`src/rtl/div_unit_pkg.sv`:
```
// div_unit_pkg: shared widths, constants and op encodings for the divider.
package div_unit_pkg;
   localparam int XLEN  = 32;
   localparam int CNT_W = 6;
   localparam logic [XLEN-1:0] INT_MIN = {1'b1, {(XLEN-1){1'b0}}};
   typedef enum logic [1:0] {
      DIV_DIV  = 2'd0,
      DIV_DIVU = 2'd1,
      DIV_REM  = 2'd2,
      DIV_REMU = 2'd3
   } div_op_e;
endpackage

```
`src/rtl/div_unit_if.sv`:
```
// div_unit_if: start/busy/valid handshake and operand/result bus of the divider.
interface div_unit_if;
   import div_unit_pkg::*;
   logic            start;
   logic            flush;
   div_op_e         op;
   logic [XLEN-1:0] a;
   logic [XLEN-1:0] b;
   logic            busy;
   logic            valid;
   logic [XLEN-1:0] result;
   modport master (output start, flush, op, a, b, input busy, valid, result);
   modport slave  (input start, flush, op, a, b, output busy, valid, result);
endinterface

```
`src/rtl/div_unit_step.sv`:
```
// div_unit_step: one restoring-division iteration producing a quotient bit.
module div_unit_step
   import div_unit_pkg::*;
(
   input  logic [XLEN-1:0] rem_i,
   input  logic            bit_i,
   input  logic [XLEN-1:0] dvs_i,
   output logic [XLEN-1:0] rem_o,
   output logic            q_o
);
   // XLEN+1-bit partial remainder so the trial subtraction keeps its borrow
   logic [XLEN:0] pr;
   assign pr    = {rem_i, bit_i};
   assign q_o   = pr >= {1'b0, dvs_i};
   assign rem_o = q_o ? XLEN'(pr - {1'b0, dvs_i}) : pr[XLEN-1:0];
endmodule

```
`src/rtl/div_unit.sv`:
```
// div_unit: multi-cycle RISC-V DIV/DIVU/REM/REMU, restoring, one quotient bit per cycle.
module div_unit
   import div_unit_pkg::*;
(
   input  logic      clk,
   input  logic      rst_n,
   div_unit_if.slave bus
);
   typedef enum logic [1:0] {S_IDLE, S_CALC, S_DONE} state_e;
   state_e           state_q, state_d;
   logic [CNT_W-1:0] cnt_q, cnt_d;
   logic [XLEN-1:0]  rem_q, rem_d, dvd_q, dvd_d, dvs_q, dvs_d, result_q, result_d;
   logic             rem_sel_q, rem_sel_d, neg_quo_q, neg_quo_d, neg_rem_q, neg_rem_d;
   logic             sgn, a_neg, b_neg, div0, ovf, st_q;
   logic [XLEN-1:0]  a_mag, b_mag, spec_res, quo_fin, fix_res, st_rem;
   assign sgn      = bus.op == DIV_DIV || bus.op == DIV_REM;
   assign a_neg    = sgn && bus.a[XLEN-1];
   assign b_neg    = sgn && bus.b[XLEN-1];
   assign a_mag    = a_neg ? -bus.a : bus.a;
   assign b_mag    = b_neg ? -bus.b : bus.b;
   assign div0     = bus.b == '0;
   assign ovf      = sgn && bus.a == INT_MIN && bus.b == '1;
   assign spec_res = bus.op[1] ? (div0 ? bus.a : '0) : (div0 ? '1 : INT_MIN);
   // dvd_q shifts dividend bits out the top while quotient bits fill the bottom
   div_unit_step u_step (
      .rem_i(rem_q),
      .bit_i(dvd_q[XLEN-1]),
      .dvs_i(dvs_q),
      .rem_o(st_rem),
      .q_o  (st_q)
   );
   assign quo_fin = {dvd_q[XLEN-2:0], st_q};
   assign fix_res = rem_sel_q ? (neg_rem_q ? -st_rem : st_rem) : (neg_quo_q ? -quo_fin : quo_fin);
   always_comb begin
      state_d   = state_q;
      cnt_d     = cnt_q;
      rem_d     = rem_q;
      dvd_d     = dvd_q;
      dvs_d     = dvs_q;
      result_d  = result_q;
      rem_sel_d = rem_sel_q;
      neg_quo_d = neg_quo_q;
      neg_rem_d = neg_rem_q;
      if (state_q == S_IDLE) begin
         if (bus.start && !bus.flush) begin
            rem_sel_d = bus.op[1];
            neg_quo_d = a_neg ^ b_neg;
            neg_rem_d = a_neg;
            dvd_d     = a_mag;
            dvs_d     = b_mag;
            rem_d     = '0;
            cnt_d     = '0;
            state_d   = (div0 || ovf) ? S_DONE : S_CALC;
            result_d  = (div0 || ovf) ? spec_res : result_q;
         end
      end else if (bus.flush) begin
         state_d = S_IDLE;
         cnt_d   = '0;
      end else if (state_q == S_CALC) begin
         rem_d = st_rem;
         dvd_d = quo_fin;
         if (cnt_q == CNT_W'(31)) begin
            cnt_d    = '0;
            state_d  = S_DONE;
            result_d = fix_res;
         end else begin
            cnt_d = cnt_q + 1'b1;
         end
      end else begin
         state_d = S_IDLE;
      end
   end
   always_ff @(posedge clk or negedge rst_n) begin
      if (!rst_n) begin
         state_q   <= S_IDLE;
         cnt_q     <= '0;
         rem_q     <= '0;
         dvd_q     <= '0;
         dvs_q     <= '0;
         result_q  <= '0;
         rem_sel_q <= 1'b0;
         neg_quo_q <= 1'b0;
         neg_rem_q <= 1'b0;
      end else begin
         state_q   <= state_d;
         cnt_q     <= cnt_d;
         rem_q     <= rem_d;
         dvd_q     <= dvd_d;
         dvs_q     <= dvs_d;
         result_q  <= result_d;
         rem_sel_q <= rem_sel_d;
         neg_quo_q <= neg_quo_d;
         neg_rem_q <= neg_rem_d;
      end
   end
   assign bus.busy   = state_q != S_IDLE;
   assign bus.valid  = state_q == S_DONE;
   assign bus.result = result_q;
endmodule
```
`src/flat_wrapper.sv`:
```
// flat-port wrapper written by rule: the top's interface ports become plain ports
module div_unit_flat import div_unit_pkg::*;
  (clk, rst_n, bus_start, bus_flush, bus_op, bus_a, bus_b, bus_busy, bus_valid, bus_result);
  div_unit_if bus_i ();
  input  logic clk;
  input  logic rst_n;
  input wire logic [$bits(bus_i.start)-1:0] bus_start;
  input wire logic [$bits(bus_i.flush)-1:0] bus_flush;
  input wire logic [$bits(bus_i.op)-1:0] bus_op;
  input wire logic [$bits(bus_i.a)-1:0] bus_a;
  input wire logic [$bits(bus_i.b)-1:0] bus_b;
  output wire logic [$bits(bus_i.busy)-1:0] bus_busy;
  output wire logic [$bits(bus_i.valid)-1:0] bus_valid;
  output wire logic [$bits(bus_i.result)-1:0] bus_result;
  assign bus_i.start = bus_start;
  assign bus_i.flush = bus_flush;
  assign bus_i.op = bus_op;
  assign bus_i.a = bus_a;
  assign bus_i.b = bus_b;
  assign bus_busy = bus_i.busy;
  assign bus_valid = bus_i.valid;
  assign bus_result = bus_i.result;
  div_unit u_core (.clk(clk), .rst_n(rst_n), .bus(bus_i));
endmodule
```
`config.mk`:
```
export PLATFORM = asap7
export DESIGN_NAME = div_unit_flat
export DESIGN_NICKNAME = d
export VERILOG_FILES = /design/src/rtl/div_unit_pkg.sv /design/src/rtl/div_unit_if.sv /design/src/rtl/div_unit_step.sv /design/src/rtl/div_unit.sv /design/src/flat_wrapper.sv
export SDC_FILE = /design/constraint.sdc
export NUM_CORES = 1
export LEC_CHECK = 0
export BUFFER_PORTS_ARGS = -buffer_cell BUFx3_ASAP7_75t_R
export CORE_AREA = 0.8 0.8 20.2 20.4
export CORNER = TC
export CTS_BUF_LIST = BUFx4_ASAP7_75t_R
export DETAILED_ROUTE_END_ITERATION = 6
export DIE_AREA = 0 0 21 21.2
export PLACE_DENSITY = 0.87
export SKIP_LAST_GASP = 1
export SYNTH_ARGS = -nofsm -noshare
export SYNTH_HDL_FRONTEND = slang
export SYNTH_SLANG_ARGS = --single-unit
```
`constraint.sdc`:
```
# times in ps, capacitances in fF
create_clock -name clk -period 1003 [get_ports clk]
set_clock_uncertainty 10 [all_clocks]
set_input_delay 50.15 -clock clk [delete_from_list [all_inputs] [get_ports clk]]
set_output_delay 50.15 -clock clk [all_outputs]
set_load 1 [all_outputs]
```
`asap7_excerpts/config.mk`:
```
# Excerpt of asap7/config.mk
# The design's config.mk overrides what is set with ?=.
export DONT_USE_CELLS          = *x1p*_ASAP7* *xp*_ASAP7*
export DONT_USE_CELLS          += SDF* ICG*
export IO_PLACER_H             ?= M4
export IO_PLACER_V             ?= M5
export MIN_ROUTING_LAYER       ?= M2
export MIN_CLK_ROUTING_LAYER   ?= M4
export MAX_ROUTING_LAYER       ?= M7
```
`asap7_excerpts/tech.lef`:
```
# Excerpt of asap7/lef/asap7_tech_1x_201209.lef
LAYER M2
  TYPE ROUTING ;
  DIRECTION HORIZONTAL ;
  WIDTH 0.018 ;
  PITCH 0.045 0.036 ;
END M2
LAYER M3
  TYPE ROUTING ;
  DIRECTION VERTICAL ;
  PITCH 0.036 ;
  WIDTH 0.018 ;
END M3
LAYER M4
  TYPE ROUTING ;
  DIRECTION HORIZONTAL ;
  PITCH 0.048 ;
  WIDTH 0.024 ;
END M4
LAYER M5
  TYPE ROUTING ;
  DIRECTION VERTICAL ;
  PITCH 0.048 ;
  WIDTH 0.024 ;
END M5
LAYER M6
  TYPE ROUTING ;
  DIRECTION HORIZONTAL ;
  PITCH 0.064 ;
  WIDTH 0.032 ;
END M6
LAYER M7
  TYPE ROUTING ;
  DIRECTION VERTICAL ;
  PITCH 0.064 ;
  WIDTH 0.032 ;
  TYPE ROUTING ;
  DIRECTION VERTICAL ;
END M7
# Excerpt of asap7/lef/asap7sc7p5t_28_R_1x_220121a.lef
SITE asap7sc7p5t
  CLASS CORE ;
  SIZE 0.054 BY 0.270 ;
END asap7sc7p5t
```
`asap7_excerpts/setRC.tcl`:
```
# Excerpt of asap7/setRC.tcl
# kohm/um and fF/um, for estimates until the routed wires are extracted.
set_layer_rc -layer M2 -resistance 4.62311E-02 -capacitance 1.84542E-01
set_layer_rc -layer M3 -resistance 3.63251E-02 -capacitance 1.53955E-01
set_layer_rc -layer M4 -resistance 2.03083E-02 -capacitance 1.89434E-01
set_layer_rc -layer M5 -resistance 1.93005E-02 -capacitance 1.71593E-01
set_layer_rc -layer M6 -resistance 1.18619E-02 -capacitance 1.76146E-01
set_layer_rc -layer M7 -resistance 1.25311E-02 -capacitance 1.47030E-01
set_wire_rc -signal -resistance 3.23151E-02 -capacitance 1.73323E-01
set_wire_rc -clock -resistance 5.13971E-02 -capacitance 1.44549E-01
```
`asap7_excerpts/cells.lib`:
```
/* Parts of the Liberty data used for synthesis and timing (excerpt, values as in the source).
   Cells: for some kinds of gate, the type with the most instances after synthesis (run 1). Some
   cells of the worst setup path after layout (run 1) are included. Delay tables are given for some
   arcs of that path. The other tables are samples, cut to their first index points. All files have
   the units and conditions of the first. Other cells, attributes and tables are omitted. */
/* asap7/lib/NLDM/asap7sc7p5t_AO_RVT_TT_nldm_211120.lib.gz */
library (asap7sc7p5t_AO_RVT_TT_nldm_211120) {
  delay_model : table_lookup;
  capacitive_load_unit (1,ff);
  leakage_power_unit : "1pW";
  time_unit : "1ps";
  voltage_unit : "1V";
  nom_temperature : 25;
  nom_voltage : 0.7;
  operating_conditions (PVT_0P7V_25C) {
    process : 1;
    temperature : 25;
    voltage : 0.7;
  }
  cell (AO21x1_ASAP7_75t_R) {
    area : 0.08748;
    leakage_power () {
      value : 121.333;
    }
    pin (Y) {
      direction : output;
      function : "(A1 * A2) + (B)";
    }
    pin (A1) {
      direction : input;
      capacitance : 0.556025;
    }
    pin (A2) {
      direction : input;
      capacitance : 0.57002;
    }
    pin (B) {
      direction : input;
      capacitance : 0.570737;
    }
  }
}
/* asap7/lib/NLDM/asap7sc7p5t_INVBUF_RVT_TT_nldm_220122.lib.gz */
library (asap7sc7p5t_INVBUF_RVT_TT_nldm_211120) {
  cell (INVx1_ASAP7_75t_R) {
    area : 0.04374;
    leakage_power () {
      value : 51.1588;
    }
    pin (Y) {
      direction : output;
      function : "!A";
    }
    pin (A) {
      direction : input;
      capacitance : 0.619928;
    }
  }
}
/* asap7/lib/NLDM/asap7sc7p5t_OA_RVT_TT_nldm_211120.lib.gz */
library (asap7sc7p5t_OA_RVT_TT_nldm_211120) {
  cell (OA21x2_ASAP7_75t_R) {
    area : 0.10206;
    leakage_power () {
      value : 177.822;
    }
    pin (Y) {
      direction : output;
      function : "(A1 * B) + (A2 * B)";
    }
    pin (A1) {
      direction : input;
      capacitance : 0.554684;
    }
    pin (A2) {
      direction : input;
      capacitance : 0.584891;
    }
    pin (B) {
      direction : input;
      capacitance : 0.572654;
    }
  }
}
/* asap7/lib/NLDM/asap7sc7p5t_SEQ_RVT_TT_nldm_220123.lib */
library (asap7sc7p5t_SEQ_RVT_TT_nldm_220123) {
  power_lut_template (passive_power_template_7x1) {
    variable_1 : input_transition_time;
  }
  cell (DFFASRHQNx1_ASAP7_75t_R) {
    area : 0.37908;
    leakage_power () {
      value : 288.555;
    }
    pin (QN) {
      direction : output;
      function : "IQN";
    }
    pin (CLK) {
      direction : input;
      capacitance : 0.462899;
      internal_power () {
        when : "(!D * !RESETN * !SETN * !QN)";
        rise_power (passive_power_template_7x1) {
          index_1 ("5, 10");
          values ( \
            "0.267014, 0.264108" \
          );
        }
      }
    }
    pin (D) {
      direction : input;
      capacitance : 0.561679;
    }
    pin (RESETN) {
      direction : input;
      capacitance : 0.73979;
    }
    pin (SETN) {
      direction : input;
      capacitance : 1.07945;
    }
    ff (IQN,IQNN) {
      clear : "!SETN";
      clocked_on : "CLK";
      next_state : "!D";
      preset : "!RESETN";
    }
  }
}
/* asap7/lib/NLDM/asap7sc7p5t_SIMPLE_RVT_TT_nldm_211120.lib.gz */
library (asap7sc7p5t_SIMPLE_RVT_TT_nldm_211120) {
  lu_table_template (delay_template_7x7_x1) {
    variable_1 : input_net_transition;
    variable_2 : total_output_net_capacitance;
  }
  power_lut_template (power_template_7x7_x1) {
    variable_1 : input_transition_time;
    variable_2 : total_output_net_capacitance;
  }
  cell (AND3x1_ASAP7_75t_R) {
    area : 0.08748;
    pin (Y) {
      direction : output;
      function : "(A * B * C)";
      timing () {
        related_pin : "B";
        timing_sense : positive_unate;
        timing_type : combinational;
        cell_fall (delay_template_7x7_x1) {
          index_1 ("5, 10, 20, 40, 80, 160, 320");
          index_2 ("0.72, 1.44, 2.88, 5.76, 11.52, 23.04, 46.08");
          values ( \
            "14.5214, 17.1845, 22.0656, 31.499, 50.2182, 87.5521, 162.173", \
            "16.3601, 19.0343, 23.9222, 33.3599, 52.0742, 89.4104, 164.031", \
            "19.7583, 22.4385, 27.3335, 36.799, 55.5242, 92.8715, 167.486", \
            "24.8667, 27.6454, 32.6509, 42.161, 60.903, 98.2612, 172.872", \
            "31.8246, 34.7575, 39.8673, 49.4251, 68.2475, 105.633, 180.242", \
            "41.0039, 44.2734, 49.5903, 59.1919, 78.0458, 115.436, 190.123", \
            "53.179, 56.8929, 62.663, 72.5318, 91.3252, 128.557, 203.362" \
          );
        }
      }
    }
    pin (A) {
      direction : input;
      capacitance : 0.589755;
    }
    pin (B) {
      direction : input;
      capacitance : 0.553015;
    }
    pin (C) {
      direction : input;
      capacitance : 0.55229;
    }
  }
  cell (OR5x1_ASAP7_75t_R) {
    area : 0.11664;
    pin (Y) {
      direction : output;
      function : "(A) + (B) + (C) + (D) + (E)";
      timing () {
        related_pin : "E";
        timing_sense : positive_unate;
        timing_type : combinational;
        cell_fall (delay_template_7x7_x1) {
          index_1 ("5, 10, 20, 40, 80, 160, 320");
          index_2 ("0.72, 1.44, 2.88, 5.76, 11.52, 23.04, 46.08");
          values ( \
            "45.4282, 49.9858, 57.2298, 69.0952, 89.6148, 127.793, 202.651", \
            "46.5301, 51.051, 58.3369, 70.1981, 90.7104, 128.885, 203.747", \
            "48.4148, 52.9409, 60.2208, 72.0801, 92.6114, 130.787, 205.631", \
            "51.6454, 56.1852, 63.4548, 75.3126, 95.836, 134.026, 208.878", \
            "56.4926, 61.1164, 68.4875, 80.4544, 101.062, 139.182, 214.048", \
            "62.7173, 67.5539, 75.1443, 87.3886, 108.389, 146.953, 221.826", \
            "71.0968, 76.2651, 84.3625, 97.1768, 118.579, 157.382, 232.573" \
          );
        }
      }
    }
    pin (A) {
      direction : input;
      capacitance : 0.516661;
    }
    pin (B) {
      direction : input;
      capacitance : 0.469667;
    }
    pin (C) {
      direction : input;
      capacitance : 0.468006;
    }
    pin (D) {
      direction : input;
      capacitance : 0.468636;
    }
    pin (E) {
      direction : input;
      capacitance : 0.505944;
    }
  }
  cell (XNOR2x2_ASAP7_75t_R) {
    area : 0.16038;
    leakage_power () {
      value : 236.537;
    }
    pin (Y) {
      direction : output;
      function : "(A * B) + (!A * !B)";
      internal_power () {
        related_pin : "B";
        when : "!A";
        rise_power (power_template_7x7_x1) {
          index_1 ("5, 10, 20");
          index_2 ("1.44, 2.88, 5.76");
          values ( \
            "0.489691, 0.497529, 0.505231", \
            "0.485732, 0.493245, 0.500665", \
            "0.479902, 0.487415, 0.495257" \
          );
        }
      }
    }
    pin (A) {
      direction : input;
      capacitance : 0.972655;
    }
    pin (B) {
      direction : input;
      capacitance : 0.940348;
    }
  }
}
```
[Yosys cells after proc, flatten, opt, wreduce, memory -nomap -nowiden]
Index checks and enable logic that the tools add are counted.
Operators by class
  $add $sub $neg: 6
  multipliers: 0
  div/mod/pow operators: 0
  $lt $le $gt $ge: 1
  equal/unequal tests: 10
  shifts and indexed selects: 0
  multiplexer cells: 34
  bitwise logic cells: 1
  reductions and logical operators: 20
Operators with widths (number)
  two-way mux 32 bit: 22
  negator 32 bit: 4
  equality test 32 bit, second input constant: 2
  greater-or-equal comparator 33 x 32 -> 1 bit: 1
  zero test 32 bit: 1
  subtractor 32 bit: 1
  two-way mux 31 bit: 1
  two-way mux 6 bit: 5
  two-way mux 2 bit: 6
  adder 6 x 1 -> 6 bit, second input constant: 1
  equality test 6 x 5 -> 1 bit, second input constant: 1
  AND reduction 2 bit: 3
  nonzero test 2 bit: 3
  logical AND 1 bit: 5
  AND reduction 5 bit: 1
  equality test 2 bit, second input constant: 2
  zero test 2 bit: 2
  != test 2 bit, second input constant: 2
  != test 4 x 3 -> 1 bit, second input constant: 1
  AND reduction 3 bit: 1
  nonzero test 3 bit: 1
  equality test 2 x 1 -> 1 bit, second input constant: 1
  logical OR 1 bit: 2
  != test 2 x 1 -> 1 bit, second input constant: 1
  2 further kinds: 2
Word-level totals
  flip-flop bits (word level): 139
  bits in latches: 0
  RAM bits: 0
  ROM bits: 0
  bits of input ports: 70
  logic and storage cells: 81
  memories: 0

[Logic depth before layout (Yosys ltp)]
Gate-level depths: netlist (run 1).
  depth after elaboration: 9
  depth in mapped cells: 17
  gate-level depth less buffers: 15

[Cells and area by module]
A second synthesis (run 1) with hierarchy kept.
Second synthesis, totals
  cells, all modules: 1609
  area, all modules: 199.309 um^2
Modules (own cells, without submodules)
  div_unit: times used 1, cells an instance 1165, area each 151.617 um^2, sequential area each 52.692 um^2
  div_unit_step: times used 1, cells an instance 444, area each 47.691 um^2, sequential area each 0.000 um^2

[Worst setup path before layout (run 1)]
Ideal clock, no wire load.
  kind: flip-flop to flip-flop
  start: register u_core.rem_q[4]
  end: register u_core.result_q[26] (netlist: u_core.bus.result[26])
  setup time: 19.0 ps
  arrival: 601.6 ps
  required time: 974.0 ps
  setup slack: 372.4 ps
  stages on the path, launching flop included: 16
  cells stage by stage: DFFASRHQNx1 > INVx1 > OA211x2 > AO21x1 > AO211x2 > OA211x2 > BUFx2 > OAI21x1 > BUFx2 > AOI211x1 > OR3x1 > NAND2x1 > AOI211x1 > OA211x2 > XOR2x2 > AO21x1
Between the ends
  longest elaborated chain between the ends: 9
Ends and longest elaborated chain
  from (decl): line div_unit.sv:12  | logic [XLEN-1:0] rem_q, rem_d, dvd_q, dvd_d, dvs_q, dvs_d, result_q, result_d;
  from (signal assigned): line div_unit.sv:87  | rem_q <= rem_d;
  subtractor 32 bit or greater-or-equal comparator 33 x 32 -> 1 bit (tied branches): line div_unit_step.sv:15, div_unit_step.sv:14
  two-way mux 32 bit: line div_unit_step.sv:15  | assign rem_o = q_o ? XLEN'(pr - {1'b0, dvs_i}) : pr[XLEN-1:0];
  negator 32 bit: line div_unit.sv:33  | assign fix_res = rem_sel_q ? (neg_rem_q ? -st_rem : st_rem) : (neg_quo_q ? -quo_fin : quo_fin);
  two-way mux 32 bit: line div_unit.sv:33
  two-way mux 32 bit *: line div_unit.sv:33
  two-way mux 32 bit *: line div_unit.sv:62  | if (cnt_q == CNT_W'(31)) begin
  two-way mux 32 bit *: line div_unit.sv:59  | end else if (state_q == S_CALC) begin
  two-way mux 32 bit *: line div_unit.sv:56  | end else if (bus.flush) begin
  two-way mux 32 bit *: line div_unit.sv:44  | if (state_q == S_IDLE) begin
  to (signal assigned): line div_unit.sv:90  | result_q <= result_d;
  to (decl): line div_unit.sv:12
Every way passes the cells marked *; elsewhere a longest branch is shown, timed or not. The select of a mux whose other input is x is not followed.
A chain may end at the register's enable or synchronous reset.

[Worst setup path after layout (run 1)]
  start: input port bus_b[0]
  end: register u_core.result_q[27] (netlist: u_core.bus.result[27])
Between the ends
  longest elaborated chain between the ends: 6
Ends and longest elaborated chain
  from (decl): line flat_wrapper.sv:11  | input wire logic [$bits(bus_i.b)-1:0] bus_b;
  zero test 32 bit: line div_unit.sv:21  | assign div0 = bus.b == '0;
  two-way mux 31 bit or two-way mux 32 bit (tied branches): line div_unit.sv:23  | assign spec_res = bus.op[1] ? (div0 ? bus.a : '0) : (div0 ? '1 : INT_MIN);
  two-way mux 32 bit: line div_unit.sv:23
  two-way mux 32 bit: line div_unit.sv:54  | result_d = (div0 || ovf) ? spec_res : result_q;
  two-way mux 32 bit: line div_unit.sv:45  | if (bus.start && !bus.flush) begin
  two-way mux 32 bit: line div_unit.sv:44
Parallel ways exist; a longest one is shown, timed or not. The select of a mux whose other input is x is not followed.

[Cells and area after synthesis (run 1), for the excerpt's cell types]
Cells by type
  DFFASRHQNx1: number 139, area 52.692 um^2
  INVx1: number 136, area 5.949 um^2
  AO21x1: number 134, area 11.722 um^2
  OA21x2: number 130, area 13.268 um^2
  XNOR2x2: number 123, area 19.727 um^2
  AND3x1: number 93, area 8.136 um^2
  OR5x1: number 10, area 1.166 um^2
  other types (37): number 937, area 101.987 um^2
  all cells: number 1702, area 214.647 um^2

[Worst setup path after layout (run 1), arc by arc]
With extracted wires. A load is pins plus wire; the timer also models wire resistance, so a delay can differ from the table's value at that load.
Start of the path
  kind: input port to flip-flop
  arrival at the input port: 50.2 ps
Arc by arc
  BUFx2: arc A to Y, edges fall to fall, wire delay to the input 0.0 ps, input slew 0.1 ps, load 1.02 fF, arc delay 15.9 ps
  BUFx3: arc A to Y, edges fall to fall, wire delay to the input 0.2 ps, input slew 8.2 ps, load 4.58 fF, arc delay 21.8 ps
  OR5x1: arc B to Y, edges fall to fall, wire delay to the input 0.8 ps, input slew 16.1 ps, load 2.53 fF, arc delay 52.6 ps
  OR5x1: arc E to Y, edges fall to fall, wire delay to the input 0.2 ps, input slew 29.8 ps, load 4.82 fF, arc delay 69.3 ps
  OR4x1: arc C to Y, edges fall to fall, wire delay to the input 0.9 ps, input slew 47.2 ps, load 3.28 fF, arc delay 56.2 ps
  OR3x1: arc C to Y, edges fall to fall, wire delay to the input 0.2 ps, input slew 32.6 ps, load 5.49 fF, arc delay 52.2 ps
  OR3x1: arc C to Y, edges fall to fall, wire delay to the input 0.4 ps, input slew 45.1 ps, load 2.95 fF, arc delay 45.3 ps
  OR4x1: arc D to Y, edges fall to fall, wire delay to the input 0.1 ps, input slew 27.6 ps, load 2.95 fF, arc delay 51.6 ps
  OR5x1: arc E to Y, edges fall to fall, wire delay to the input 0.2 ps, input slew 30.0 ps, load 8.82 fF, arc delay 81.3 ps
  AND3x1: arc B to Y, edges fall to fall, wire delay to the input 6.2 ps, input slew 79.9 ps, load 0.69 fF, arc delay 31.7 ps
  OR3x2: arc C to Y, edges fall to fall, wire delay to the input 0.1 ps, input slew 10.5 ps, load 42.72 fF, arc delay 105.1 ps
  INVx2: arc A to Y, edges fall to rise, wire delay to the input 2.6 ps, input slew 166.8 ps, load 23.43 fF, arc delay 105.1 ps
  OA211x2: arc C to Y, edges rise to rise, wire delay to the input 5.2 ps, input slew 139.6 ps, load 0.53 fF, arc delay 40.9 ps
  AO32x1: arc A3 to Y, edges rise to rise, wire delay to the input 0.0 ps, input slew 12.5 ps, load 0.61 fF, arc delay 23.9 ps
  AO21x1: arc B to Y, edges rise to rise, wire delay to the input 0.0 ps, input slew 18.5 ps, load 0.67 fF, arc delay 17.8 ps
End of the path
  arrival: 838.3 ps
  required time: 1054.9 ps
  setup slack: 216.6 ps

==> results of run 1 <==
what timing repair did:
item / CTS / global route
setup buffers: 0 / 0
endpoints found under the hold margin: 18 / 14
hold buffers: 15 / 14
cell usage after synthesis, drive strengths merged, types with 2 or more instances:
library cell	number
AND2	91
AND3	93
AND4	40
AND5	13
AO21	135
AO211	8
AO22	16
AO221	25
AO31	5
AO32	33
AOI21	37
AOI211	18
AOI22	10
AOI221	4
BUF	105
DFFASRHQN	139
INV	137
MAJ	8
NAND2	123
NAND3	2
NOR2	22
NOR3	13
OA21	130
OA211	96
OA22	5
OA31	9
OAI21	54
OAI22	22
OR2	37
OR3	77
OR4	24
OR5	10
XNOR2	123
XOR2	33
layer usage:
metal	vias to the layer above	global-route usage, %
M7	-	0
M3	1720	30.9
M1	6445	-
M4	178	3.02
M2	9720	33.9
M5	0	2.77
M6	0	0
state kept, by name, summed over array words and instances (netlist names):
| name | count |
|---|---|
| u_core.bus.result | 32 |
| u_core.cnt_q | 6 |
| u_core.dvd_q | 32 |
| u_core.dvs_q | 32 |
| u_core.neg_quo_q | 1 |
| u_core.neg_rem_q | 1 |
| u_core.rem_q | 32 |
| u_core.rem_sel_q | 1 |
| u_core.state_q | 2 |
cell type report:
type                            count  area, um^2  area share (%)
Multi-Input combinational cell   1320         148            63.5
Timing Repair Buffer              143        12.1            5.19
Clock inverter                     15        2.43            1.04
Clock buffer                       17        1.74           0.743
Inverter                          137        6.02            2.58
Tie cell                          139        6.08            2.61
Sequential cell                   139        52.7            22.6
Tap cell                          144        4.20            1.80
stage by stage:
stage	utilization (%)	cell area, um^2	cells
floorplan	-	221	1840
global placement	60.3	227	1993
detailed placement	60.3	227	1993
CTS	61.7	232	2040
global route	61.9	233	2054
finish	61.9	233	2054
placed cells by master, fill, tap and decap left out, drive strengths merged, types with 22 or more instances in the layout:
cell / instances
AND2: 91
AND3: 93
AND4: 40
AO21: 135
AO221: 25
AO32: 33
AOI21: 37
BUF: 160
DFFASRHQN: 139
INV: 148
NAND2: 123
NOR2: 22
OA21: 130
OA211: 96
OAI21: 54
OAI22: 22
OR2: 37
OR3: 77
OR4: 24
TIEHI: 139
XNOR2: 123
XOR2: 33
critical path: cells and delay by family:
kind	cells	cell delay, ps
AND/OR/NAND/NOR	9	545
buffers and inverters	3	143
AO/OA/AOI/OAI	3	83
path summary, 6_finish.rpt:
check                                                  startpoint                                end  slack (ps)  cells after the start
worst max-delay path                                     bus_b[0]  u_core.bus.result[27]$_DFFE_PN0P_         217                     15
worst min-delay path                                    bus_a[13]  u_core.bus.result[13]$_DFFE_PN0P_           6                      4
worst max register to register        u_core.rem_q[4]$_DFFE_PN0P_  u_core.bus.result[16]$_DFFE_PN0P_         236                     13
worst min register to register  u_core.bus.result[11]$_DFFE_PN0P_  u_core.bus.result[11]$_DFFE_PN0P_          47                      1
max in group asynchronous                                   rst_n        u_core.dvd_q[3]$_DFFE_PN0P_         793                      3
min in group asynchronous                                   rst_n        u_core.dvs_q[5]$_DFFE_PN0P_          14                      2
power by group through the flow:
stage / sequential (mW) / combinational [mW] / clock (mW)
after floorplan: 0.260 / 0.650 / 0
after global placement: 0.285 / 0.726 / 0
after detailed placement: 0.287 / 0.735 / 0
after CTS: 0.282 / 0.738 / 0.117
after global routing: 0.288 / 0.774 / 0.122
final: 0.285 / 0.748 / 0.116
logic make-up (layout without fill, tap and decap cells):
logic type | count (synthesis) | after routing
XOR/XNOR | 156 | 156
adder cells (fa/ha/maj) | 9 | 9
AO/OA/AOI/OAI | 610 | 610
other | 1 | 139
AND/OR/NAND/NOR | 545 | 545
flip-flops | 139 | 139
buffers and inverters | 242 | 312
==> out/qor.txt, run 1 <==
Required time worst endpoint -> 1055 ps
Critical Path AT -> 838 ps
F_max -> 1.27 GHz
Routed wl M4 -> 805 um
Die W -> 21 um
Critical path type -> input pin to flop
CORE AREA -> 377 um^2
Via/cell ratio -> 8.79
Sink Count -> 139
Leading area contributor after synthesis -> DFFASRHQNx1
Largest family of logic cells by synthesized area -> compound AO/OA/AOI/OAI gates
Sequential area share after synthesis -> 24.5%
Xor and xnor area share after synthesis -> 11.7%
Int Pwr -> 0.617 mW
Pwr Density -> 4930 nW/um^2
Cell repeated most along the worst path -> OR5x1
Final wirelength -> 5450 um
Vias -> 18063
CTS tree -> done
Routed Antenna Nets -> 0
Ys Warns -> 1
Complex-gate fraction of the synthesized area -> 33.3%
DR iter-0 viols -> 469
Fin. max-slew vios -> 0
Row count -> 72
Synthesized flop and latch total -> 139
Final-report hold violation count -> 0
I/O pins -> 104
Area share of the largest cell type after synthesis -> 24.5%
Worst-skew pair later-pin latency -> 83 ps
Clock transition at path regs -> 28 ps
NetSw -> 0.532 mW
I/O Buffers -> 103
WL M2 -> 1720 um
Yosys cell types -> 44
Largest cells by area after synthesis -> DFFASRHQNx1 (25%), XNOR2x2 (9.2%), OA21x2 (6.2%), AO21x1 (5.5%), OA211x2 (5.2%)
Post-synthesis instance area -> 215 um^2
Synthesized-area fraction occupied by adder cells -> 0.584%
DR WL/cell -> 2.65 um
First-pass GRT wire length -> 8300 um
Final setup margin -> 217 ps
Vias in the first global route -> 15780
Slew @ Worst Pin -> 262 ps
Critical path's largest stage delay -> 105 ps
Initial Util -> 57.0%
Die ar. -> 445 um^2
Fill count -> 1915
H-tree Lvls -> 4
Post-synthesis simple-gate area fraction -> 23.5%
Total GRT Usage -> 14.5%
Post-synth ARST share -> 100%
Clock group share of total power -> 10.1%
Dpl hpwl -> 4120 um
Cells after synthesis -> 1702
Post-layout minimum cycle time -> 786 ps
Status -> completed
Comb pwr share -> 65.1%
Dpl ws -> 165 ps
Share of cells above drive strength 1 -> 38.1%
Gr ovfl total -> 0
Max layer used -> M5
Worst min-delay path class -> input pin to flop
Hold WS -> 5.52 ps
Critical path launch point type -> input pin
Pin count of the biggest net entering global routing -> 89
Pleak -> 179 nW
Seq pwr share -> 24.8%
Die H -> 21.2 um
Max FO, Critical Path -> 44
Clk root buf -> BUFx4
Slew margin rel. -> 18.2%
Cell chain of the critical path -> BUFx2 > BUFx3 > OR5x1 > OR5x1 > OR4x1 > OR3x1 > OR3x1 > OR4x1 > OR5x1 > AND3x1 > OR3x2 > INVx2 > OA211x2 > AO32x1 > AO21x1
VDD IR max -> 0.00170 V
Max-cap violations -> 0
Setup violators final -> 0
Cells resized by post-CTS repair -> 0
Most used DFF post-synth -> DFFASRHQNx1
DRC -> 0
M3 wire length -> 2780 um
Mean Syn Cell Area -> 0.126 um^2
Tcrit/Tclk final -> 78.4%
Longest Clk Path Bufs -> 2
Crit. End Element -> flop
Setup_tns -> 0 ps
Overall power -> 1.15 mW
Synth-to-layout area growth -> 8.72%
GPL Wtd Cong -> 0.628
Worst path slowest cell -> OR3x2
Sw frac -> 46.3%
# nets final -> 1968
RSZ-0062 raised after global routing -> false
CTS buffer count -> 17
First drt pass iteration count -> 4
# diodes -> 0
No activity file was read; power rests on OpenSTA's default activity.
==> inputs of run 2 (changes only) <==
Clock period 1003 ps to 780 ps, I/O delays scaled along.
==> out/qor.txt, run 2 (same netlist as run 1, synthesis figures left out) <==
Status -> completed
Dpl ws -> 77.3 ps (-88.0 ps)
Cells resized by post-CTS repair -> 0 (unchanged)
Total GRT Usage -> 14.6% (+0.026 points)
Setup violators final -> 0 (unchanged)
Pleak -> 183 nW (+2.2%)
Hold WS -> 2.13 ps (-3.39 ps)
Slew margin rel. -> 9.39% (-8.8 points)
Routed wl M4 -> 866 um (+7.6%)
Fin. max-slew vios -> 0 (unchanged)
Most frequent cells in the layout -> DFFASRHQNx1 (139), TIEHIx1 (139), INVx1 (135)
VDD IR max -> 0.00196 V (+15%)
Gr ovfl total -> 0 (unchanged)
Share of cells above drive strength 1 -> 39.4% (+1.3 points)
Final-report hold violation count -> 0 (unchanged)
DR iter-0 viols -> 558 (+19%)
M3 wire length -> 2730 um (-1.9%)
Clock transition at path regs -> 31 ps (+3 ps)
Initial Util -> 57.0% (unchanged)
Synth-to-layout area growth -> 9.75%
Final Core Density -> 62.5% (+0.59 points)
Overall power -> 1.48 mW (+28%)
First drt pass iteration count -> 5 (+1)
Sink Count -> 139 (unchanged)
Row count -> 72 (unchanged)
Pin count of the biggest net entering global routing -> 123 (+38%)
Die W -> 21 um (unchanged)
Fill count -> 1919 (+0.21%)
CORE AREA -> 377 um^2 (unchanged)
Setup_tns -> 0 ps (unchanged)
Vias -> 18373 (+1.7%)
Required time worst endpoint -> 843 ps (-212 ps)
F_max -> 1.37 GHz
I/O Buffers -> 103 (unchanged)
RSZ-0062 raised after global routing -> false
Worst min-delay path class -> input pin to flop
H-tree Lvls -> 4 (unchanged)
Vias in the first global route -> 15982 (+1.3%)
Max FO, Critical Path -> 22 (-50%)
Via/cell ratio -> 8.77 (-0.27%)
CTS buffer count -> 17 (unchanged)
Multi-input gate area in the final layout -> 148 um^2 (unchanged)
Sequential cell area -> 52.7 um^2 (unchanged)
Final setup margin -> 50.4 ps (-166 ps)
GPL Wtd Cong -> 0.670 (+6.7%)
Clk root buf -> BUFx4
Die H -> 21.2 um (unchanged)
Max-cap violations -> 0 (unchanged)
DR WL/cell -> 2.61 um (-1.5%)
Pwr Density -> 6260 nW/um^2 (+27%)
Post-layout minimum cycle time -> 730 ps
Worst-skew pair later-pin latency -> 82 ps (about the same)
# diodes -> 0 (unchanged)
Critical path launch point type -> flop
Critical path type -> flop to flop
DRC -> 0 (unchanged)
Slew @ Worst Pin -> 290 ps (+28.1 ps)
Longest Clk Path Bufs -> 2 (unchanged)
Dpl hpwl -> 4130 um (+0.45%)
Routed Antenna Nets -> 0 (unchanged)
WL M2 -> 1750 um (+2.2%)
CTS tree -> done
Die ar. -> 445 um^2 (unchanged)
Tcrit/Tclk final -> 93.5%
# nets final -> 2010 (+2.1%)
Critical Path AT -> 792 ps (-46 ps)
Crit. End Element -> flop
First-pass GRT wire length -> 8350 um (+0.63%)
I/O pins -> 104 (unchanged)
Final wirelength -> 5470 um (+0.46%)
## run 2: changes by cell type in the layout (fill, tap and decap cells not counted)
cell / before / now
BUFx2: 29 / 62
BUFx3: 113 / 119
BUFx4: 18 / 19
BUFx6f: 0 / 3
CKINVDCx5p33: 3 / 0
CKINVDCx6p67: 1 / 0
INVx2: 2 / 3
INVx4: 3 / 5
INVx6: 1 / 2
INVx8: 2 / 0
## run 2: worst max-delay path, cell delays in order, from the launching register on
cell,delay (ps)
DFFASRHQNx1,80
INVx1,31
OA211x2,47
AO21x1,32
AO211x2,39
OA211x2,55
OAI21x1,90
BUFx3,48
AND3x1,33
AOI221x1,44
OA31x2,42
AOI211x1,51
AOI21x1,22
OR5x1,43
OA211x2,38
## run 2: final cells by class
class                   count  area share (%)
clock buffers              18           0.780
clock inverters            13           0.501
inverters                 137            2.56
multi-input cells        1320            62.9
flip-flops and latches    139            22.4
well taps                 144            1.78
tie cells                 139            2.58
repair buffers            185            6.57
## run 2: where the power goes
| part | switching [mW] | leakage (nW) | internal [mW] |
|---|---|---|---|
| clock | 0.0882 | 3.56 | 0.0496 |
| sequential | 0.0953 | 23.3 | 0.269 |
| combinational | 0.495 | 156 | 0.479 |
## run 2: worst paths after layout
path / endpoint / slack (ps) / cells after the start / from
max reg2reg: u_core.bus.result[25]$_DFFE_PN0P_ / 50 / 14 / u_core.rem_q[4]$_DFFE_PN0P_
min in group asynchronous: u_core.bus.result[0]$_DFFE_PN0P_ / 7 / 4 / rst_n
min: u_core.bus.result[1]$_DFFE_PN0P_ / 2 / 5 / bus_a[1]
max in group asynchronous: u_core.dvd_q[29]$_DFFE_PN0P_ / 651 / 4 / rst_n
min reg2reg: u_core.bus.result[3]$_DFFE_PN0P_ / 46 / 1 / u_core.bus.result[3]$_DFFE_PN0P_
max: u_core.bus.result[25]$_DFFE_PN0P_ / 50 / 14 / u_core.rem_q[4]$_DFFE_PN0P_
## run 2: stage by stage
| stage | cells | area [um^2] |
|---|---|---|
| global placement | 2002 | 228 |
| detailed placement | 2002 | 228 |
| finish | 2095 | 236 |
| floorplan | 1840 | 221 |
| global route | 2095 | 236 |
| CTS | 2093 | 235 |
## run 2: repair_timing
action | CTS | global route
hold endpoints to repair | 68 | 2
setup buffers | 0 | 0
hold buffers | 60 | 2
## run 2: routing by layer
| metal | global-route usage (%) | vias up | part of all wire (%) |
|---|---|---|---|
| M5 | 2.90 | 0 | 2.3 |
| M2 | 34.3 | 9981 | 32 |
| M4 | 3.92 | 142 | 16 |
| M1 | - | 6527 | - |
| M6 | 0 | 0 | 0 |
| M7 | 0 | - | 0 |
| M3 | 29.9 | 1723 | 50 |
==> inputs of run 3 (changes only) <==
Settings changed: CORE_AREA 0.8 0.8 20.2 20.4 to 0.8 0.8 19.5 19.7, DIE_AREA 0 0 21 21.2 to 0 0 20.3 20.5, SYNTH_HIERARCHICAL set to 1, SYNTH_MINIMUM_KEEP_SIZE set to 0.
==> out/qor.txt, run 3 <==
Worst hold start -> bus_a[15]
Sequential area share after synthesis -> 26.4% (+1.9 points)
Final wirelength -> 4780 um (-13%)
# nets final -> 1935 (-3.7%)
Longest Clk Path Bufs -> 2 (unchanged)
First drt pass iteration count -> 4 (-1)
Max-cap violations -> 0 (unchanged)
Hold Buf Count CTS -> 66 (+10%)
Vias in the first global route -> 14544 (-9.0%)
Hold depth -> 5 (unchanged)
Sink Count -> 139 (unchanged)
Design Area, Final -> 220 um^2 (-6.4%)
Die ar. -> 416 um^2 (-6.5%)
Gr ovfl total -> 0 (unchanged)
Row count -> 69 (-4.2%)
Most used DFF post-synth -> DFFASRHQNx1
Fin. max-slew vios -> 0 (unchanged)
Crit path from -> u_core/rem_q[14]$_DFFE_PN0P_
DRC -> 0 (unchanged)
Critical path launch point type -> flop
Critical path's largest stage delay -> 61 ps (-28 ps)
Routed Antenna Nets -> 0 (unchanged)
Tcrit/Tclk final -> 95.1% (+1.6 points)
Total GRT Usage -> 13.9% (-0.64 points)
Cells resized by post-CTS repair -> 0 (unchanged)
Mean Syn Cell Area -> 0.124 um^2 (-1.8%)
WHS Endpoint -> u_core/dvd_q[15]$_DFFE_PN0P_
VDD IR max -> 0.00253 V (+29%)
Share of cells above drive strength 1 -> 39.1% (-0.27 points)
Post-synthesis instance area -> 199 um^2 (-7.1%)
Crit. End Element -> flop
CTS tree -> done
Worst min-delay path class -> input pin to flop
Beginning of the worst register-to-register path -> u_core/rem_q[14]$_DFFE_PN0P_
Final-report hold violation count -> 0 (unchanged)
Required time worst endpoint -> 833 ps (-10 ps)
M2 global-route usage -> 32.5% (-1.8 points)
Routed wl M4 -> 729 um (-16%)
Dpl cell area -> 212 um^2 (-6.9%)
Hold WS -> 4.98 ps (+2.85 ps)
Pleak -> 180 nW (-1.7%)
Dpl ws -> 52.2 ps (-25.2 ps)
Die W -> 20.3 um (-3.3%)
Clock transition at path regs -> 29 ps (-2 ps)
Buf+Inv Stages, Crit Path -> 2 (unchanged)
Most frequent cells in the layout -> INVx1 (189), AO21x1 (161), DFFASRHQNx1 (139), TIEHIx1 (139), XNOR2x2 (138)
Setup_tns -> 0 ps (unchanged)
Cells after synthesis -> 1609 (-5.5%)
Post-synth top cells -> INVx1 (190), AO21x1 (162), DFFASRHQNx1 (139)
Worst path slowest cell -> OR4x1
GPL Wtd Cong -> 0.603 (-9.9%)
Largest cells by area after synthesis -> DFFASRHQNx1 (26%), XNOR2x2 (11%), AO21x1 (7.1%), OA21x2 (6.8%), AND2x2 (4.4%)
DR WL/cell -> 2.37 um (-9.2%)
Max FO, Critical Path -> 25 (+14%)
Post-layout minimum cycle time -> 742 ps (+12.5 ps)
Final Core Density -> 63.3% (+0.81 points)
Area share of the largest cell type after synthesis -> 26.4% (+1.9 points)
Slew margin rel. -> 9.57% (+0.18 points)
Dpl hpwl -> 3560 um (-14%)
Post-CTS setup buffer count -> 0 (unchanged)
Ys Warns -> 34 (+33)
Setup violators final -> 0 (unchanged)
Multi-input gate area in the final layout -> 131 um^2 (-12%)
Initial Util -> 57.3% (+0.30 points)
Setup slack, reg-to-reg -> 38 ps (-12 ps)
Critical path type -> flop to flop
Worst-skew pair later-pin latency -> 82 ps (about the same)
Via/cell ratio -> 8.14 (-7.2%)
Top Usage Layer GRT -> M2
CTS buffer count -> 17 (unchanged)
Crit Reg-Reg Endpoint -> u_core/bus.result[25]$_DFFE_PN0P_
H-tree Lvls -> 4 (unchanged)
M3 wire length -> 2320 um (-15%)
Cell chain of the critical path -> INVx1 > XNOR2x1 > AND4x1 > AND3x1 > AND3x1 > AO221x1 > AO21x1 > AOI21x1 > INVx2 > AND2x2 > XNOR2x2 > OR4x1 > OR2x2 > OR4x1 > OA21x2 > XOR2x2 > AO21x1 > OA22x2
Pin count of the biggest net entering global routing -> 86 (-30%)
FF-to-FF path depth -> 18 (+4)
Status -> completed
Top-count cell post-synth -> INVx1
Critical Path AT -> 795 ps (+2 ps)
Slew @ Worst Pin -> 289 ps (-0.579 ps)
RSZ-0062 raised after global routing -> false
I/O pins -> 104 (unchanged)
Fill count -> 1818 (-5.3%)
CORE AREA -> 348 um^2 (-7.6%)
Pwr Density -> 6160 nW/um^2 (-1.7%)
Commonest non-fill, non-tap cell in the layout -> INVx1
Synthesized flop and latch total -> 139 (unchanged)
Post-synth ARST share -> 100% (unchanged)
Sequential cell area -> 52.7 um^2 (unchanged)
Yosys cell types -> 44 (unchanged)
Final setup margin -> 38.0 ps (-12.5 ps)
Clk root buf -> BUFx4
WL M2 -> 1610 um (-8.2%)
F_max -> 1.35 GHz (-1.7%)
Vias -> 16386 (-11%)
DR iter-0 viols -> 489 (-12%)
Delay-heaviest family, CP -> simple AND/OR/NAND/NOR gates
M3 usage -> 28.0% (-1.9 points)
Synth-to-layout area growth -> 10.6%
M4 usage -> 4.57% (+0.65 points)
I/O Buffers -> 103 (unchanged)
Leading area contributor after synthesis -> DFFASRHQNx1
# diodes -> 0 (unchanged)
Die H -> 20.5 um (-3.3%)
First-pass GRT wire length -> 7390 um (-11%)
==> run 3: final cells by class <==
class / count / share of cell area [%]
inverters: 193 / 3.86
multi-input cells: 1189 / 59.4
tie cells: 139 / 2.76
well taps: 138 / 1.83
flip-flops and latches: 139 / 23.9
clock buffers: 19 / 0.880
clock inverters: 11 / 0.417
repair buffers: 185 / 6.93
==> run 3: worst max path at each step <==
stage                                              endpoint  depth (start not counted)
after CTS                 u_core/bus.result[25]$_DFFE_PN0P_                         18
after detailed placement  u_core/bus.result[25]$_DFFE_PN0P_                         18
after global placement    u_core/bus.result[25]$_DFFE_PN0P_                         18
final                     u_core/bus.result[25]$_DFFE_PN0P_                         18
after global routing      u_core/bus.result[25]$_DFFE_PN0P_                         18
after floorplan           u_core/bus.result[25]$_DFFE_PN0P_                         20
==> run 3: worst min-delay path, delay by kind of cell <==
kind / cells / cell delay, ps
buf+inv: 2 / 35
compound gates: 3 / 39
==> run 3: kinds of logic (layout without fill, tap and decap cells) <==
kind of cell	Yosys count	in the layout	synth area share, %
XOR/XNOR	185	185	14.9
AO/OA/AOI/OAI	466	466	25.3
AND/OR/NAND/NOR	509	509	23.5
other	1	139	0.0219
flip-flops	139	139	26.4
buffers and inverters	280	408	7.83
adder cells (fa/ha/maj)	29	29	1.95
==> run 3: where the power goes <==
group / internal (mW) / total, mW / leakage, nW / switching [mW]
Combinational: 0.416 / 0.823 / 153 / 0.407
Sequential: 0.305 / 0.401 / 23.7 / 0.0963
Clock: 0.0496 / 0.133 / 3.32 / 0.0834
Total: 0.770 / 1.36 / 180 / 0.587
==> run 3: metal layers <==
| metal | share of wire (%) | vias to the layer above |
|---|---|---|
| M1 | - | 5938 |
| M2 | 34 | 8823 |
| M3 | 49 | 1507 |
| M4 | 15 | 116 |
| M5 | 2.5 | 2 |
| M6 | 0 | 0 |
| M7 | 0 | - |
==> run 3: stage by stage <==
stage          power, mW  cells
6_report            1.36   2013
5_1_grt             1.40   2013
4_1_cts             1.34   2008
3_5_place_dp        1.21   1912
3_3_place_gp        1.20   1912
2_1_floorplan       1.08   1747
